<file path="src/rtl/m_7seg_disp_arb.sv">
`default_nettype none
// ============================================================================
//  Module   : m_7seg_disp_arb
//  Purpose  : Two-port round-robin arbiter with post-grant hold for a shared
//             8-digit seven-segment display value, plus the digit scan
//             sequencer (active-low anode select and hex nibble output).
//  Revision : 1.0 - initial release
// ============================================================================
module m_7seg_disp_arb #(
  parameter int SCAN_DIV    = 100000,
  parameter int HOLD_CYCLES = 16
) (
  input  logic        clk,
  input  logic        rst,
  input  logic        req0,
  input  logic [31:0] data0,
  input  logic [7:0]  mask0,
  output logic        gnt0,
  input  logic        req1,
  input  logic [31:0] data1,
  input  logic [7:0]  mask1,
  output logic        gnt1,
  output logic        busy,
  output logic        disp_owner,
  output logic [3:0]  disp_nibble,
  output logic [7:0]  disp_anode
);

  localparam int SCW = $clog2(SCAN_DIV);
  localparam int HW  = (HOLD_CYCLES > 1) ? $clog2(HOLD_CYCLES) : 1;
  localparam logic [SCW-1:0] SCAN_LAST = SCW'(SCAN_DIV - 1);
  localparam logic [HW-1:0]  HOLD_LAST = HW'((HOLD_CYCLES > 0) ? HOLD_CYCLES - 1 : 0);

  typedef enum logic [1:0] {
    ST_IDLE  = 2'd0,
    ST_GRANT = 2'd1,
    ST_HOLD  = 2'd2
  } state_t;

  state_t          state_q;
  logic            winner_q;
  logic            rr_ptr_q;
  logic [HW-1:0]   hold_cnt_q;
  logic            gnt0_q;
  logic            gnt1_q;
  logic            busy_q;
  logic            owner_q;
  logic [31:0]     disp_reg_q;
  logic [7:0]      mask_reg_q;

  logic [SCW-1:0]  scan_cnt_q;
  logic [SCW-1:0]  scan_cnt_d;
  logic [2:0]      digit_q;
  logic [2:0]      digit_d;
  logic [3:0]      nibble_q;
  logic [7:0]      anode_q;

  logic            both_req;
  logic            win_d;
  logic [31:0]     wr_data;
  logic [7:0]      wr_mask;

  // Winner selection and write-data mux for the granted requester
  always_comb begin
    both_req = req0 & req1;
    win_d    = both_req ? rr_ptr_q : req1;
    wr_data  = winner_q ? data1 : data0;
    wr_mask  = winner_q ? mask1 : mask0;
  end

  // Arbitration FSM: latch winner, one-cycle grant, commit write, then hold off
  always_ff @(posedge clk) begin
    if (rst) begin
      state_q    <= ST_IDLE;
      winner_q   <= 1'b0;
      rr_ptr_q   <= 1'b0;
      hold_cnt_q <= '0;
      gnt0_q     <= 1'b0;
      gnt1_q     <= 1'b0;
      busy_q     <= 1'b0;
      owner_q    <= 1'b0;
      disp_reg_q <= 32'h0;
      mask_reg_q <= 8'hFF;
    end else begin
      case (state_q)
        ST_IDLE: begin
          if (req0 | req1) begin
            state_q  <= ST_GRANT;
            winner_q <= win_d;
            gnt0_q   <= ~win_d;
            gnt1_q   <= win_d;
            busy_q   <= 1'b1;
            // Pointer only moves on contention, handing priority to the loser
            if (both_req) begin
              rr_ptr_q <= ~win_d;
            end
          end
        end
        ST_GRANT: begin
          gnt0_q     <= 1'b0;
          gnt1_q     <= 1'b0;
          disp_reg_q <= wr_data;
          mask_reg_q <= wr_mask;
          owner_q    <= winner_q;
          hold_cnt_q <= HOLD_LAST;
          if (HOLD_CYCLES == 0) begin
            state_q <= ST_IDLE;
            busy_q  <= 1'b0;
          end else begin
            state_q <= ST_HOLD;
          end
        end
        ST_HOLD: begin
          if (hold_cnt_q == '0) begin
            state_q <= ST_IDLE;
            busy_q  <= 1'b0;
          end else begin
            hold_cnt_q <= hold_cnt_q - HW'(1);
          end
        end
        default: begin
          state_q <= ST_IDLE;
          gnt0_q  <= 1'b0;
          gnt1_q  <= 1'b0;
          busy_q  <= 1'b0;
        end
      endcase
    end
  end

  // Next scan position: slot counter wraps at terminal count and advances the digit
  always_comb begin
    scan_cnt_d = scan_cnt_q + SCW'(1);
    digit_d    = digit_q;
    if (scan_cnt_q == SCAN_LAST) begin
      scan_cnt_d = '0;
      digit_d    = digit_q + 3'd1;
    end
  end

  // Free-running scan; outputs registered so a mid-slot update cannot glitch the anode
  always_ff @(posedge clk) begin
    if (rst) begin
      scan_cnt_q <= '0;
      digit_q    <= 3'd0;
      nibble_q   <= 4'h0;
      anode_q    <= 8'hFF;
    end else begin
      scan_cnt_q <= scan_cnt_d;
      digit_q    <= digit_d;
      nibble_q   <= disp_reg_q[{digit_q, 2'b00} +: 4];
      anode_q    <= mask_reg_q[digit_q] ? ~(8'b1 << digit_q) : 8'hFF;
    end
  end

  assign gnt0        = gnt0_q;
  assign gnt1        = gnt1_q;
  assign busy        = busy_q;
  assign disp_owner  = owner_q;
  assign disp_nibble = nibble_q;
  assign disp_anode  = anode_q;

endmodule
`default_nettype wire

</file>
<file path="config.mk">
export PLATFORM = asap7
export DESIGN_NAME = m_7seg_disp_arb
export DESIGN_NICKNAME = d
export VERILOG_FILES = /design/src/rtl/m_7seg_disp_arb.sv
export SDC_FILE = /design/constraint.sdc
export NUM_CORES = 1
export LEC_CHECK = 0
export ABC_AREA = 1
export BUFFER_PORTS_ARGS = -buffer_cell BUFx2_ASAP7_75t_R
export CORE_UTILIZATION = 40
export CORNER = BC
export DETAILED_ROUTE_END_ITERATION = 8
export GPL_TIMING_DRIVEN = 0
export SETUP_SLACK_MARGIN = 10.0
export SYNTH_ARGS = -nofsm -noshare
export SYNTH_HDL_FRONTEND = slang
export SYNTH_SLANG_ARGS = --single-unit
</file>
<file path="constraint.sdc">
# times in ps, capacitances in fF
create_clock -name clk -period 390 [get_ports clk]
set_clock_uncertainty 15 [all_clocks]
set_input_delay 39 -clock clk [delete_from_list [all_inputs] [get_ports clk]]
set_output_delay 39 -clock clk [all_outputs]
set_load 0.5 [all_outputs]
</file>
==> flow_summary.json <==
{
  "switchingPower_uw": 227,
  "path_clk_slew_ps": 21,
  "dp_hpwl_mm": 1.04,
  "initial_core_util_pct": 40.9,
  "clock-root-buffer": "BUFx4",
  "path_depth": 7,
  "core_um2": 164,
  "dieArea_um2": 223,
  "io_buffers": 98,
  "cp-startpoint": "digit_q[1]",
  "diodes": 0,
  "m4_usage_pct": 3.12,
  "yosys.area.top_type": "DFFHQNx1",
  "post_layout_nonfiller_instances": 802,
  "critPathMostFrequentCell": "NAND2x1",
  "die_y_um": 14.9,
  "reg2regPathDepth": 7,
  "ir_drop_uv": 4440,
  "area.growth.synth_to_final_pct": 23.0,
  "grt_use_m2_pct": 16.5,
  "grt_use_total_pct": 7.53,
  "netlist_instances": 555,
  "busiest_layer": "M2",
  "via_count": 4765,
  "fin_tns_setup_ps": 0,
  "power.density_mw_per_mm2": 10500,
  "crit_chain": "INVx1 > NOR2x1 > NAND2x1 > NAND2x1 > NOR2x1 > NOR3x1 > NAND2x1",
  "rsz0062_at_grt": "false",
  "cts_buffers": 9,
  "drive_gt1_share_pct": 40.7,
  "ios": 100,
  "cts_max_level": 3,
  "layout_commonest_cell": "BUFx2",
  "crit_buf_inv": 1,
  "worst_ep_arrival_time_ps": 238,
  "grt_pass1_wl_mm": 2.18,
  "period_needed_ps": 216,
  "drt_iter0_markers": 63,
  "gp_congestion": 0.536,
  "critical_path_required_ps": 412,
  "cpPeakStageDelay_ps": 53,
  "hold_viol": 0,
  "antenna_left": 0,
  "yosys_warnings": 1,
  "crit_type": "register to register",
  "tightestPinTransition_ps": 66.0,
  "synthesis.area_um2": 67.0,
  "drc": 0,
  "crit_path_start_kind": "register",
  "layout.cells.most_common_list": "BUFx2, AO21x1, INVx1",
  "die_w_um": 14.9,
  "clockBufferDepth": 2,
  "period_share_pct": 55.5,
  "critPathMaxFanout": 10,
  "slew_viol_final": 0,
  "yosys-top-cells-area": "DFFHQNx1, AO21x1, AND2x2",
  "m3_usage_pct": 14.2,
  "via_per_inst": 5.94,
  "seqPwrFrac_pct": 43.6,
  "slew_headroom_pct": 79.4,
  "setup-violations-final": 0,
  "synth_fp_nets": 639,
  "cts_sinks": 84,
  "overflow": 0,
  "syn_area_per_cell_um2": 0.121,
  "comb_power_share_pct": 22.2,
  "swShare_pct": 26.2,
  "grt_max_degree": 16,
  "synth_cell_types": 30,
  "nFillCells": 910,
  "synth_seq_area_share_pct": 36.6,
  "min_path_type": "primary input to register",
  "worstHoldPathCells": 3,
  "rr_startpoint": "digit_q[1]",
  "worst_path_max_delay_cell": "DFFHQNx1",
  "routed_wl_mm": 1.31,
  "leakagePower_nw": 50.8,
  "crit_path_end_kind": "register",
  "cpLargestDelayFamily": "simple AND/OR/NAND/NOR gates",
  "p_int_uw": 638,
  "status": "completed",
  "synth_seq_cells": 84,
  "fmax_mhz": 4620,
  "row_count": 47,
  "grt_pass1_vias": 4867,
  "cts_tree": "built",
  "drtPass1Iterations": 2,
  "hp-start": "data0[15]",
  "cts_setup_buffers": 0,
  "nets": 787,
  "clkPwrFrac_pct": 34.2,
  "cap_violations": 0,
  "clock_latency_ps": 49,
  "synth_top_area_share_pct": 36.6,
  "placed_cells": 747,
  "wl_per_cell_um": 1.64,
  "regArea_um2": 24.5,
  "multi_input_area_um2": 35.9
}
path summary, 6_finish.rpt:
kind,end,slack (ps)
worst max register to register,disp_anode[1],174
worst min register to register,hold_cnt_q[1],26
worst max-delay path,disp_anode[1],174
worst min-delay path,disp_reg_q[15],3
synthesized netlist by cell type:
cell type  count
AND2x2        46
AND3x1         5
AND3x4         1
AND4x1         1
AO21x1        92
AO22x1        16
AO32x1         1
AOI21x1       21
AOI221x1       1
BUFx12f        1
BUFx2         27
BUFx3          2
DFFHQNx1      84
INVx1         88
INVx2          2
INVx3          2
INVx4          1
NAND2x1       33
NAND2x2        1
NAND3x1       17
NAND3x2        1
NOR2x1        36
NOR2x2         4
NOR3x1         2
OA21x2        36
OAI21x1       22
OAI22x1        1
OR2x2          1
XNOR2x2        2
XOR2x2         8
flip-flops by register name (all words and copies together) (netlist names):
name	cells
disp_reg_q	32
scan_cnt_q	17
disp_anode	8
mask_reg_q	8
disp_nibble	4
hold_cnt_q	4
digit_q	3
state_q	2
busy	1
disp_owner	1
gnt0	1
gnt1	1
rr_ptr_q	1
winner_q	1
cell type report:
class                           count  area share, %
Clock buffer                       13           2.85
Tap cell                           94           3.33
Sequential cell                    84           29.7
Clock inverter                      3          0.389
Buffer                             30           2.92
Inverter                           93           5.10
Multi-Input combinational cell    348           43.5
Timing Repair Buffer              137           12.1
cells by family after synthesis:
family                 Yosys count  share of synthesized area, %
AO/OA/AOI/OAI                  190                          28.8
AND/OR/NAND/NOR                148                          22.3
buffers and inverters          123                          9.86
flip-flops                      84                          36.6
XOR/XNOR                        10                          2.39
per-stage QoR:
stage | utilization (%) | area (um^2) | hold WS, ps | total power [mW] | setup slack [ps]
2_1_floorplan | - | 67.0 | 24.2 | 0.536 | 193
3_3_place_gp | 46.9 | 76.9 | 25.3 | 0.572 | 174
3_5_place_dp | 46.9 | 76.9 | 26.0 | 0.574 | 177
4_1_cts | 50.3 | 82.4 | 0.955 | 0.870 | 173
5_1_grt | 50.3 | 82.4 | 1.07 | 0.889 | 163
6_report | 50.3 | 82.4 | 3.24 | 0.865 | 174
timing repair:
item / CTS / global route
resized for setup: 0 / 0
endpoints found under the setup margin: 0 / 0
hold buffers: 39 / 0
endpoints found under the hold margin: 39 / 0
routing by layer:
layer	up-vias	part of all wire (%)	routed length, um
M1	2079	-	-
M4	62	6.7	88
M5	0	5.4	71
M2	2453	42	557
M3	171	45	596
M6	0	0	0
M7	-	0	0
worst min-delay path: stages:
cell and delay, ps:
BUFx2 10, AO21x1 15, AND2x2 15
power by group through the flow:
stage               clock network, mW  logic (mW)  registers (mW)
floorplan                           0       0.148           0.389
global placement                    0       0.182           0.390
detailed placement                  0       0.184           0.390
CTS                             0.300       0.193           0.377
global route                    0.309       0.202           0.378
finish                          0.295       0.192           0.377
Note: power is estimated with default switching activity, not from simulation.
